`src/rtl/fpgann_pkg.sv`:
```
// Shared types and constants for the training-pass weight update path.
package fpgann_pkg;

   localparam int unsigned IMG_SIZE = 256;
   localparam int unsigned CLASSES  = 10;
   localparam int unsigned ADDR_W   = $clog2(IMG_SIZE);
   localparam int unsigned LABEL_W  = 4;
   localparam int unsigned DELTA_W  = 8;

   localparam logic signed [DELTA_W-1:0] ERR_MAG = 8'sd32;

   typedef enum logic [1:0] {
      IDLE = 2'd0,
      RD   = 2'd1,
      WR   = 2'd2,
      DONE = 2'd3
   } seq_state_t;

   typedef logic [CLASSES-1:0][DELTA_W-1:0] delta_vec_t;

endpackage

```
`src/rtl/error_vector_gen.sv`:
```
// Combinational per-class error vector: +ERR_MAG at the label, -ERR_MAG at the prediction.
module error_vector_gen
   import fpgann_pkg::*;
(
   input  logic [LABEL_W-1:0] label,
   input  logic [LABEL_W-1:0] predicted,
   output delta_vec_t         err,
   output logic               invalid
);

   // Build each class entry; out-of-range indices simply never match a class.
   always_comb begin
      logic signed [DELTA_W-1:0] v;
      err = '0;
      v   = '0;
      for (int c = 0; c < CLASSES; c++) begin
         v = '0;
         if (LABEL_W'(c) == label) begin
            v = v + ERR_MAG;
         end
         if (LABEL_W'(c) == predicted) begin
            v = v - ERR_MAG;
         end
         err[c] = v;
      end
      invalid = (label >= LABEL_W'(CLASSES)) || (predicted >= LABEL_W'(CLASSES));
   end

endmodule

```
`src/rtl/weight_update_sequencer.sv`:
```
// Walks every pixel address after a classification and strobes per-class weight deltas.
module weight_update_sequencer
   import fpgann_pkg::*;
#(
   parameter int unsigned READ_LATENCY = 1
)
(
   input  logic                clk,
   input  logic                rst,
   input  logic                start,
   input  logic [LABEL_W-1:0]  label,
   input  logic [LABEL_W-1:0]  predicted,
   output logic                busy,
   output logic                done,
   output logic                label_err,
   output logic [ADDR_W-1:0]   bram_addr,
   output logic                en_update,
   output delta_vec_t          weight_deltas,
   output logic [ADDR_W-1:0]   pixel_addr,
   input  logic                pixel_in
);

   localparam int unsigned CNT_W = (READ_LATENCY > 1) ? $clog2(READ_LATENCY) : 1;
   localparam logic [CNT_W-1:0] LAT_LOAD = CNT_W'(READ_LATENCY - 1);
   localparam logic [ADDR_W-1:0] LAST_ADDR = ADDR_W'(IMG_SIZE - 1);

   seq_state_t        state_q, state_d;
   logic [ADDR_W-1:0] addr_q, addr_d;
   logic [CNT_W-1:0]  lat_q, lat_d;
   delta_vec_t        err_q, err_d;
   logic              label_err_q, label_err_d;
   logic              busy_q, busy_d;
   logic              done_q, done_d;
   logic              en_update_q, en_update_d;

   delta_vec_t        err_c;
   logic              invalid_c;

   error_vector_gen u_err_gen (
      .label     (label),
      .predicted (predicted),
      .err       (err_c),
      .invalid   (invalid_c)
   );

   // State and output registers with synchronous reset.
   always_ff @(posedge clk) begin
      if (rst) begin
         state_q     <= IDLE;
         addr_q      <= '0;
         lat_q       <= '0;
         err_q       <= '0;
         label_err_q <= 1'b0;
         busy_q      <= 1'b0;
         done_q      <= 1'b0;
         en_update_q <= 1'b0;
      end else begin
         state_q     <= state_d;
         addr_q      <= addr_d;
         lat_q       <= lat_d;
         err_q       <= err_d;
         label_err_q <= label_err_d;
         busy_q      <= busy_d;
         done_q      <= done_d;
         en_update_q <= en_update_d;
      end
   end

   // Next-state logic; registered outputs follow the next state so they line up with it.
   always_comb begin
      state_d     = state_q;
      addr_d      = addr_q;
      lat_d       = lat_q;
      err_d       = err_q;
      label_err_d = label_err_q;

      case (state_q)
         IDLE: begin
            if (start) begin
               err_d = err_c;
               if (invalid_c) begin
                  label_err_d = 1'b1;
                  state_d     = DONE;
               end else if (label == predicted) begin
                  state_d = DONE;
               end else begin
                  addr_d  = '0;
                  lat_d   = LAT_LOAD;
                  state_d = RD;
               end
            end
         end
         RD: begin
            if (lat_q == '0) begin
               state_d = WR;
            end else begin
               lat_d = lat_q - CNT_W'(1);
            end
         end
         WR: begin
            if (addr_q == LAST_ADDR) begin
               state_d = DONE;
            end else begin
               addr_d  = addr_q + ADDR_W'(1);
               lat_d   = LAT_LOAD;
               state_d = RD;
            end
         end
         DONE: begin
            label_err_d = 1'b0;
            state_d     = IDLE;
         end
         default: begin
            state_d = IDLE;
         end
      endcase

      busy_d      = (state_d == RD) || (state_d == WR);
      done_d      = (state_d == DONE);
      en_update_d = (state_d == WR);
   end

   // Deltas use the pixel presented during the write cycle itself, so they are gated live.
   assign weight_deltas = (en_update_q && pixel_in) ? err_q : '0;

   assign busy       = busy_q;
   assign done       = done_q;
   assign label_err  = label_err_q;
   assign en_update  = en_update_q;
   assign bram_addr  = addr_q;
   assign pixel_addr = addr_q;

endmodule

```
`config.mk`:
```
export PLATFORM = asap7
export DESIGN_NAME = weight_update_sequencer
export DESIGN_NICKNAME = d
export VERILOG_FILES = /design/src/rtl/fpgann_pkg.sv /design/src/rtl/error_vector_gen.sv /design/src/rtl/weight_update_sequencer.sv
export SDC_FILE = /design/constraint.sdc
export NUM_CORES = 1
export LEC_CHECK = 0
export BUFFER_PORTS_ARGS = -buffer_cell BUFx4_ASAP7_75t_R
export CORE_AREA = 0.5 0.5 8.7 8.9
export CORNER = BC
export CTS_CLUSTER_SIZE = 10
export DETAILED_ROUTE_END_ITERATION = 12
export DIE_AREA = 0 0 9.2 9.4
export PLACE_DENSITY_LB_ADDON = 0.08
export SYNTH_ARGS = -nofsm -noshare
export SYNTH_HDL_FRONTEND = slang
export SYNTH_SLANG_ARGS = --single-unit
export TNS_END_PERCENT = 20
```
`constraint.sdc`:
```
# times in ps, capacitances in fF
create_clock -name clk -period 280 [get_ports clk]
set_input_delay 28 -clock clk [delete_from_list [all_inputs] [get_ports clk]]
set_output_delay 28 -clock clk [all_outputs]
set_load 2 [all_outputs]
```
==> qor.yml, run 1 <==
synth:
  synth_cell_types: 27
  yosys_warnings: 1
  synth_area_um2: 34.8
  postSynthAreaPerCell_um2: 0.110
  synth_seq_cells: 34
  netlist_instances: 317
  seq_area_frac_synth_pct: 28.5
min_path:
  hp-class: "primary input to flop"
  hold_start: "rst"
  whs_path_depth: 2
die:
  die_width_um: 9.20
  start_util_pct: 52.6
  dieArea_um2: 86.5
  die_h_um: 9.40
  core_area_um2: 66.0
  rows: 30
  ios: 112
cells_and_area:
  antenna_cells: 0
  syn_to_final_growth_pct: 12.8
  final_cell_mix: "61 x BUFx4, 50 x TIELOx1, 38 x NOR2x1, 34 x DFFHQNx1, 31 x INVx1"
  final_layout_size_suffix_gt1_share_pct: 36.8
  fill_cells: 380
  multi_input_area_um2: 17.0
  postLayoutCellArea_um2: 39.2
  seqCellArea_um2: 9.91
  final_common_cell: "BUFx4"
  nNetsFinal: 363
clock_tree:
  ctsResizeCount: 0
  cts.sinks: 34
  postCtsSetupBuffers: 0
  clk_latency_ps: 37
  cts_buffer_depth: 2
  cts-root-buf: "BUFx2"
  cts_made_buffers: 5
  cts_tree: "built"
  cts_max_level: 2
  ctsHoldBuffers: 0
  clkSlewWorstSetupHoldPaths_ps: 22
worst_setup_path:
  r2r-start: "bram_addr[1]$_SDFFE_PP0P_"
  crit_type: "flop to primary output"
  required_ps: 252
  r2r_cells: 5
  crit_family: "buffers and inverters"
  endpoint_kind: "primary output"
  path_max_fanout: 19
  slowest_delay_ps: 39
  path_cells: "INVx1 -> NAND2x1 -> BUFx3 -> NOR2x1 -> BUFx4"
  slowest_stage: "DFFHQNx1"
  cp.buffers_inverters: 3
  critical_path_depth: 5
  r2r_slack_ps: 79
  cp.arrival_ps: 177
  startpoint_type: "flop"
  startpoint: "en_update$_SDFF_PP0_"
placed_design:
  place_congestion: 0.528
  placed_area_um2: 38.7
  place.detailed.hpwl_um: 456
  portBuffers: 61
detailed_routing:
  antenna_left: 0
  via_per_inst: 6.15
  vias: 2529
  drt_iter0_drc: 31
  wl_um: 595
  wire_per_inst_um: 1.45
  drt_pass1_iterations: 3
  drc: 0
global_route:
  gr-total-overflow: 0
  grt_max_degree: 24
  grt_usage_pct: 8.72
  use_m3_pct: 14.4
  grt_pass1_wl_um: 1000
  m4_usage_pct: 3.55
  grt-busiest-layer: "M2"
  grt_pass1_vias: 2347
  m2_usage_pct: 21.2
sta:
  max_freq_mhz: 4880
  rsz0062_at_grt: "no"
  fin_skew_ps: 2.76
  worst_slew_margin_rel_pct: 65.5
  fin_crit_sh_pct: 73.2
  slew_violations: 0
  finalSetupViolations: 0
  setup_tns_ps: 0
  worstMarginPinSlew_ps: 110
  finalCriticalPeriod_ps: 205
  final_hold_viol_count: 0
pwr:
  leakagePower_nw: 24.5
  power-per-cell-area_mw_per_mm2: 10100
  irDropWorstVdd_uv: 2270
outcome:
  status: "finished, final reports clean"
job:
  drv_cap: 0
## routing by layer
metal | vias up | wire (µm)
M6 | 0 | 0
M7 | - | 0
M3 | 195 | 246
M5 | 0 | 34
M4 | 49 | 64
M2 | 1290 | 251
M1 | 995 | -
## power by group
group	switching, W	leakage [nW]	internal [W]	total, W
Combinational	0.0000581	18.6	0.0000435	0.000102
Sequential	0.00000882	5.56	0.000197	0.000205
Clock	0.0000577	0.304	0.0000332	0.0000909
## path summary, 6_finish.rpt
path / endpoint
worst max-delay path: weight_deltas[23]
worst min-delay path: bram_addr[7]$_SDFFE_PP0P_
worst max register to register: bram_addr[1]$_SDFFE_PP0P_
worst min register to register: bram_addr[7]$_SDFFE_PP0P_
## state kept, by name (all words and copies together) (netlist names)
name	cells
label_err	1
state_q	2
bram_addr	8
en_update	1
err_q	20
busy	1
done	1
## synthesized netlist by cell type
cell type	n	share of area [%]
AO21x2	3	0.88
OR5x1	5	1.7
INVx1	31	3.9
AO32x1	3	1.0
DFFHQNx1	34	29
AO21x1	1	0.25
AND3x1	16	4.0
XNOR2x2	13	6.0
AND4x2	1	0.34
OA211x2	10	3.4
OR4x1	10	2.9
XOR2x2	1	0.46
AOI21x1	2	0.67
BUFx3	7	1.8
AND2x2	4	1.0
AO221x2	3	1.4
OA21x2	22	6.5
NAND2x1	13	3.3
BUFx6f	1	0.42
BUFx2	78	16
AND4x1	6	1.8
NOR2x1	38	9.6
OR3x1	11	2.8
TIELOx1	1	0.13
OR3x2	1	0.29
AOI211x1	1	0.50
OAI21x1	1	0.34
## final cells by class
class	count	share of cell area [%]
inverters	31	3.46
repair buffers	64	16.5
clock buffers	7	1.30
multi-input cells	165	43.4
tie cells	50	5.58
flip-flops and latches	34	25.3
well taps	60	4.46
## stage by stage
| step | hold WS (ps) | setup WS (ps) | total power, W | utilization (%) | instances |
|---|---|---|---|---|---|
| global placement | 49.5 | 78.6 | 0.000314 | 58.6 | 404 |
| global route | 13.3 | 67.0 | 0.000409 | 59.4 | 411 |
| floorplan | 48.1 | 90.1 | 0.000315 | - | 366 |
| detailed placement | 49.9 | 76.6 | 0.000314 | 58.6 | 404 |
| CTS | 11.7 | 75.6 | 0.000399 | 59.4 | 411 |
| finish | 13.1 | 75.0 | 0.000398 | 59.4 | 411 |
## cell families after synthesis
| group | synth area share (%) |
|---|---|
| simple gates | 27.6 |
| other cells | 0.126 |
| flops | 28.5 |
| xor+xnor | 6.46 |
| buf+inv | 22.4 |
| compound gates | 14.8 |
Power figures use the tool's default switching activity.
==> inputs of run 2 (changes only) <==
--- a/config.mk
+++ b/config.mk
@@ -6,11 +6,11 @@
 export NUM_CORES = 1
 export LEC_CHECK = 0
 export BUFFER_PORTS_ARGS = -buffer_cell BUFx4_ASAP7_75t_R
-export CORE_AREA = 0.5 0.5 8.7 8.9
+export CORE_AREA = 0.5 0.5 9.4 9.6
 export CORNER = BC
 export CTS_CLUSTER_SIZE = 10
 export DETAILED_ROUTE_END_ITERATION = 12
-export DIE_AREA = 0 0 9.2 9.4
+export DIE_AREA = 0 0 9.9 10.1
 export PLACE_DENSITY_LB_ADDON = 0.08
 export SYNTH_ARGS = -nofsm -noshare
 export SYNTH_HDL_FRONTEND = slang
==> constraint.sdc (replaced) <==
# times in ps, capacitances in fF
create_clock -name clk -period 180 [get_ports clk]
set_input_delay 18 -clock clk [delete_from_list [all_inputs] [get_ports clk]]
set_output_delay 18 -clock clk [all_outputs]
set_load 2 [all_outputs]
==> run 2 against run 1 <==
Effect of this change:
- global-route usage is 0.81 points lower
- clock power is 140% higher
- first-iteration DRC count is 23% lower
- final cell count is 6.3% higher
- critical path depth stayed put
- final area is 6.4% higher
- wire length is 8.4% higher
- clock skew is 1.0 ps higher
- utilization is 6.5 points lower
- via count is 0.28% higher
- combinational power is 73% higher
- worst setup slack worse by 71 ps
- critical path type unchanged
- largest cell class unchanged
==> qor.yml, run 2 (same netlist as run 1, synthesis figures left out) <==
outcome:
  status: "finished, final reports clean"
die:
  start_util_pct: 44.1  # -8.6 points
  core_area_um2: 78.9  # +19%
  ios: 112  # unchanged
  rows: 33  # +10%
  die_width_um: 9.90  # +7.6%
  die_h_um: 10.1  # +7.4%
  dieArea_um2: 100  # +16%
worst_setup_path:
  slowest_delay_ps: 42  # +3 ps
  endpoint_kind: "primary output"
  path_cells: "INVx2 -> NAND2x2 -> BUFx6f -> NOR2x1 -> BUFx4"
  cp.arrival_ps: 158  # -19 ps
  startpoint: "en_update$_SDFF_PP0_"
  crit_type: "flop to primary output"
  startpoint_type: "flop"
  r2r_cells: 5  # unchanged
  slowest_stage: "DFFHQNx1"
  required_ps: 162  # -90 ps
  path_max_fanout: 10  # -9
  r2r-start: "bram_addr[2]$_SDFFE_PP0P_"
  rr_endpoint: "bram_addr[6]$_SDFFE_PP0P_"
  r2r_slack_ps: 4  # -75 ps
pwr:
  power-per-cell-area_mw_per_mm2: 17100  # +68%
  irDropWorstVdd_uv: 4760  # +110%
  leakagePower_nw: 27.6  # +13%
  power_w: 0.000712  # +79%
sta:
  fin_crit_sh_pct: 97.8
  max_freq_mhz: 5680
  setup_ws_ps: 4.02  # -71.0 ps
  final_hold_viol_count: 0  # unchanged
  fin_skew_ps: 3.81  # +1.05 ps
  finalSetupViolations: 0  # unchanged
  rsz0062_at_grt: "yes"
  worst_slew_margin_rel_pct: 82.2  # +17 points
  finalCriticalPeriod_ps: 176
  slew_violations: 0  # unchanged
  worstMarginPinSlew_ps: 57.1  # -53.4 ps
clock_tree:
  clkSlewWorstSetupHoldPaths_ps: 26  # +3 ps
  cts_tree: "built"
  cts-root-buf: "BUFx2"
  clk_latency_ps: 39  # +2 ps
  cts.sinks: 34  # unchanged
  cts_made_buffers: 5  # unchanged
  cts_max_level: 2  # unchanged
  cts_buffer_depth: 2  # unchanged
min_path:
  hp-class: "primary input to flop"
  whs_path_depth: 3  # +1
  hold_start: "rst"
  hold_end: "busy$_SDFF_PP0_"
cells_and_area:
  nNetsFinal: 382  # +5.2%
  antenna_cells: 0  # unchanged
  stdcell_count: 437  # +6.3%
  final_layout_size_suffix_gt1_share_pct: 41.2  # +4.5 points
  final_common_cell: "BUFx4"
  top_register: "err_q"
  seqCellArea_um2: 9.93  # +0.15%
  syn_to_final_growth_pct: 20.0
  fill_cells: 447  # +18%
  largest_reg_flops: 20  # unchanged
  multi_input_area_um2: 17.1  # +0.34%
  final_cell_mix: "61 x BUFx4, 50 x TIELOx1, 38 x NOR2x1, 33 x DFFHQNx1, 29 x INVx1"
placed_design:
  portBuffers: 61  # unchanged
  place_congestion: 0.529  # +0.25%
  place.detailed.hpwl_um: 494  # +8.3%
  dp.cells: 426  # +5.4%
  pre_cts_ws_ps: -0.685  # -77.3 ps
global_route:
  grt_max_degree: 21  # -13%
  grt_pass1_wl_um: 1020  # +2.0%
  gr-total-overflow: 0  # unchanged
  grt_pass1_vias: 2435  # +3.7%
  grt_usage_pct: 7.92  # -0.81 points
job:
  drv_cap: 0  # unchanged
detailed_routing:
  drt_pass1_iterations: 3  # unchanged
  wire_per_inst_um: 1.48  # +2.0%
  route.m4.wl_um: 61  # -4.7%
  drt-m2-wl_um: 268  # +6.8%
  antenna_left: 0  # unchanged
  drc: 0  # unchanged
  via_per_inst: 5.80  # -5.7%
  wl_um: 645  # +8.4%
  m3WireLength_um: 282  # +15%
  drt_iter0_drc: 24  # -23%
  vias: 2536  # +0.28%
[run 2: cell count changes in the layout (fill, tap and decap cells not counted), sizes merged]
cell  before  now
INV       31   32
BUF       71   90
[run 2: worst max-delay path, delay by kind of cell, from the launching register on]
kind | cells | cell delay [ps]
buffers and inverters | 3 | 48
AND/OR/NAND/NOR | 2 | 23
flip-flops | 1 | 42
[run 2: per-layer routing]
| metal | part of all wire, % | up-vias | global-route usage (%) |
|---|---|---|---|
| M7 | 0 | - | 0 |
| M6 | 0 | 0 | 0 |
| M5 | 5.1 | 0 | 3.01 |
| M4 | 9.5 | 56 | 2.93 |
| M3 | 44 | 166 | 14.7 |
| M2 | 42 | 1280 | 18.2 |
| M1 | - | 1034 | - |
[run 2: cell type report]
type	count	area share (%)
clock buffers	7	1.99
well taps	66	4.61
inverters	31	3.32
tie cells	50	5.24
repair buffers	83	20.0
flip-flops and latches	34	23.8
clock inverters	1	0.175
multi-input cells	165	40.9
[run 2: repair_timing]
item	CTS	global route
pin swaps	1	0
endpoints found under the setup margin	29	28
hold endpoints to repair	2	0
hold buffers	1	0
gates cloned	1	0
setup buffers	0	1
resized for setup	6	1
[run 2: report_power, final]
| group | total, W | internal [W] | switching, W |
|---|---|---|---|
| sequential | 0.000316 | 0.000306 | 0.0000101 |
| combinational | 0.000176 | 0.0000784 | 0.0000976 |
| clock | 0.000220 | 0.000116 | 0.000104 |
| total | 0.000712 | 0.000500 | 0.000212 |
[run 2: worst max-delay path by stage]
stage	to
floorplan	bram_addr[1]$_SDFFE_PP0P_
global placement	bram_addr[1]$_SDFFE_PP0P_
detailed placement	bram_addr[2]$_SDFFE_PP0P_
CTS	weight_deltas[31]
global route	weight_deltas[70]
finish	weight_deltas[14]
[run 2: per-stage QoR]
stage	TNS, ps	utilization (%)	area [µm²]	hold WS, ps
after global placement	0	51.2	40.4	37.6
after floorplan	-13.2	-	36.9	46.9
after CTS	0	52.7	41.6	5.03
after detailed placement	-1.79	51.2	40.4	37.4
after global routing	-18.6	52.9	41.7	5.32
final	0	52.9	41.7	6.54
==> inputs of run 3 (changes only) <==
--- a/config.mk
+++ b/config.mk
@@ -5,6 +5,7 @@
 export SDC_FILE = /design/constraint.sdc
 export NUM_CORES = 1
 export LEC_CHECK = 0
+export ABC_CLOCK_PERIOD_IN_PS = 180
 export BUFFER_PORTS_ARGS = -buffer_cell BUFx4_ASAP7_75t_R
 export CORE_AREA = 0.5 0.5 9.4 9.6
 export CORNER = BC
@@ -12,6 +13,7 @@
 export DETAILED_ROUTE_END_ITERATION = 12
 export DIE_AREA = 0 0 9.9 10.1
 export PLACE_DENSITY_LB_ADDON = 0.08
+export REMOVE_ABC_BUFFERS = 1
 export SYNTH_ARGS = -nofsm -noshare
 export SYNTH_HDL_FRONTEND = slang
 export SYNTH_SLANG_ARGS = --single-unit
==> run 3 against run 2 <==
Effect of this change:
- first-iteration DRC count grew 88%
- register-to-register slack is essentially flat
- clock-buffer cell count is the same
- critical path type unchanged
- fmax shrank 0.37%
- worst setup slack lost 0.65 ps
- clock skew shrank 0.46 ps
- utilization grew 2.3 points
==> qor.yml, run 3 (same netlist as run 1, synthesis figures left out) <==
detailed_routing:
  m3WireLength_um: 293  # +3.9%
  drc: 0  # unchanged
  vias: 2612  # +3.0%
  route.m4.wl_um: 49  # -20%
  drt-m2-wl_um: 273  # +1.9%
  antenna_left: 0  # unchanged
  via_per_inst: 5.88  # +1.4%
  drt_iter0_drc: 45  # +88%
  wl_um: 649  # +0.62%
  wire_per_inst_um: 1.46  # -0.97%
  drt_pass1_iterations: 2  # -1
cells_and_area:
  antenna_cells: 0  # unchanged
  multi_input_area_um2: 17.4  # +1.8%
  largest_reg_flops: 20  # unchanged
  final_layout_size_suffix_gt1_share_pct: 43.4  # +2.1 points
  top_register: "err_q"
  nNetsFinal: 389  # +1.8%
  final_common_cell: "TIELOx1"
  seqCellArea_um2: 9.91  # -0.15%
  final_cell_mix: "50 x TIELOx1, 48 x BUFx4, 34 x DFFHQNx1, 33 x NOR2x1, 30 x INVx1"
  postLayoutCellArea_um2: 43.5  # +4.3%
  syn_to_final_growth_pct: 25.2
  fill_cells: 458  # +2.5%
pwr:
  p_int_w: 0.000579  # +16%
  irDropWorstVdd_uv: 4480  # -5.9%
  p_seq_share_pct: 39.4  # -5.0 points
  clkPwrFrac_pct: 37.4  # +6.5 points
  p_sw_w: 0.000222  # +4.7%
  p_comb_share_pct: 23.2  # -1.5 points
  power-per-cell-area_mw_per_mm2: 18400  # +7.8%
  power_w: 0.000801  # +12%
  switching_share_pct: 27.7  # -2.1 points
  leakagePower_nw: 29.9  # +8.4%
global_route:
  m4_usage_pct: 2.32  # -0.61 points
  grt_pass1_vias: 2465  # +1.2%
  grt_max_degree: 17  # -19%
  grt_usage_pct: 8.24  # +0.32 points
  m2_usage_pct: 19.0  # +0.71 points
  grt_pass1_wl_um: 1060  # +3.1%
  grt-busiest-layer: "M2"
  use_m3_pct: 15.8  # +1.1 points
  gr-total-overflow: 0  # unchanged
clock_tree:
  cts-root-buf: "BUFx2"
  cts_tree: "built"
  cts_buffer_depth: 2  # unchanged
  clk_latency_ps: 39  # about the same
  cts_made_buffers: 5  # unchanged
  cts.sinks: 34  # unchanged
  cts_max_level: 2  # unchanged
  clkSlewWorstSetupHoldPaths_ps: 27  # +2 ps
worst_setup_path:
  required_ps: 162  # about the same
  path_cells: "INVx2 -> NAND2x2 -> BUFx6f -> NOR2x1 -> BUFx4"
  startpoint: "en_update$_SDFF_PP0_"
  cp.arrival_ps: 159  # about the same
  r2r-start: "bram_addr[6]$_SDFFE_PP0P_"
  crit_type: "flop to primary output"
  endpoint_kind: "primary output"
  cp.buffers_inverters: 3  # unchanged
  startpoint_type: "flop"
  path_max_fanout: 5  # -5
  crit_family: "buffers and inverters"
  slowest_delay_ps: 42  # about the same
  slowest_stage: "DFFHQNx1"
die:
  ios: 112  # unchanged
  core_area_um2: 78.9  # unchanged
  rows: 33  # unchanged
  die_h_um: 10.1  # unchanged
  start_util_pct: 44.1  # unchanged
  dieArea_um2: 100  # unchanged
  die_width_um: 9.90  # unchanged
sta:
  max_freq_mhz: 5660  # -0.37%
  fin_crit_sh_pct: 98.1  # +0.36 points
  slew_violations: 0  # unchanged
  finalCriticalPeriod_ps: 177  # +0.655 ps
  worst_slew_margin_rel_pct: 87.7  # +5.5 points
  final_hold_viol_count: 0  # unchanged
  rsz0062_at_grt: "yes"
  worstMarginPinSlew_ps: 39.4  # -17.7 ps
  setup_ws_ps: 3.36  # -0.655 ps
  finalSetupViolations: 0  # unchanged
  fin_skew_ps: 3.35  # -0.459 ps
placed_design:
  portBuffers: 61  # unchanged
  place_congestion: 0.558  # +5.3%
  place.detailed.hpwl_um: 495  # +0.20%
  pre_cts_ws_ps: 1.63  # +2.32 ps
  placed_area_um2: 40.7  # +0.65%
min_path:
  hold_start: "rst"
  hp-class: "primary input to flop"
job:
  drv_cap: 0  # unchanged
outcome:
  status: "finished, final reports clean"
-- run 3: cell types whose count changed in the layout (fill, tap and decap cells not counted), sizes merged --
cell / previous run / this run
BUF: 90 / 97
-- run 3: per-layer routing --
layer	part of all wire, %	vias up
M5	4.9	0
M2	42	1326
M7	0	-
M1	-	1048
M4	7.6	58
M6	0	0
M3	45	180
-- run 3: what timing repair did --
action                     CTS  global route
hold buffers                 2             0
setup endpoints to repair   29            35
gates resized for setup      9            28
hold endpoints to repair     1             0
pin swaps                    1             3
gates cloned                 2             1
setup buffers                0             1
-- run 3: stage by stage --
step / TNS [ps] / std cells / util [%] / hold WS (ps)
after detailed placement: 0 / 430 / 51.6 / 34.2
after global placement: 0 / 430 / 51.6 / 33.8
final: 0 / 444 / 55.2 / 13.2
after CTS: 0 / 442 / 54.0 / 11.7
after floorplan: -226 / 280 / - / 12.7
after global routing: -72.6 / 444 / 55.2 / 11.6
-- run 3: worst reg2reg max path, stage delays in order, from the launching register on --
cell and delay [ps]:
DFFHQNx1 43, OR3x1 25, OR5x1 36, INVx1 12, OR3x2 22, AO221x2 29
-- run 3: cell type report --
cell class / count / area share, %
multi-input combinational: 165 / 39.9
clock inverter: 1 / 0.167
sequential: 34 / 22.8
tap: 66 / 4.42
tie: 50 / 5.02
timing repair buffer: 90 / 21.7
clock buffer: 7 / 2.85
inverter: 31 / 3.15
-- run 3: path summary, 6_finish.rpt --
path | endpoint | cells after the start | slack, ps
worst max-delay path | weight_deltas[70] | 5 | 3
worst min register to register | bram_addr[7]$_SDFFE_PP0P_ | 3 | 51
worst min-delay path | busy$_SDFF_PP0_ | 4 | 13
worst max register to register | bram_addr[2]$_SDFFE_PP0P_ | 5 | 6
-- run 3: power by group through the flow --
stage	Combinational, W	Sequential (W)	Clock [W]
after floorplan	0.000115	0.000329	0
after global placement	0.000178	0.000327	0
after detailed placement	0.000178	0.000327	0
after CTS	0.000183	0.000316	0.000302
after global routing	0.000194	0.000317	0.000311
final	0.000186	0.000316	0.000299
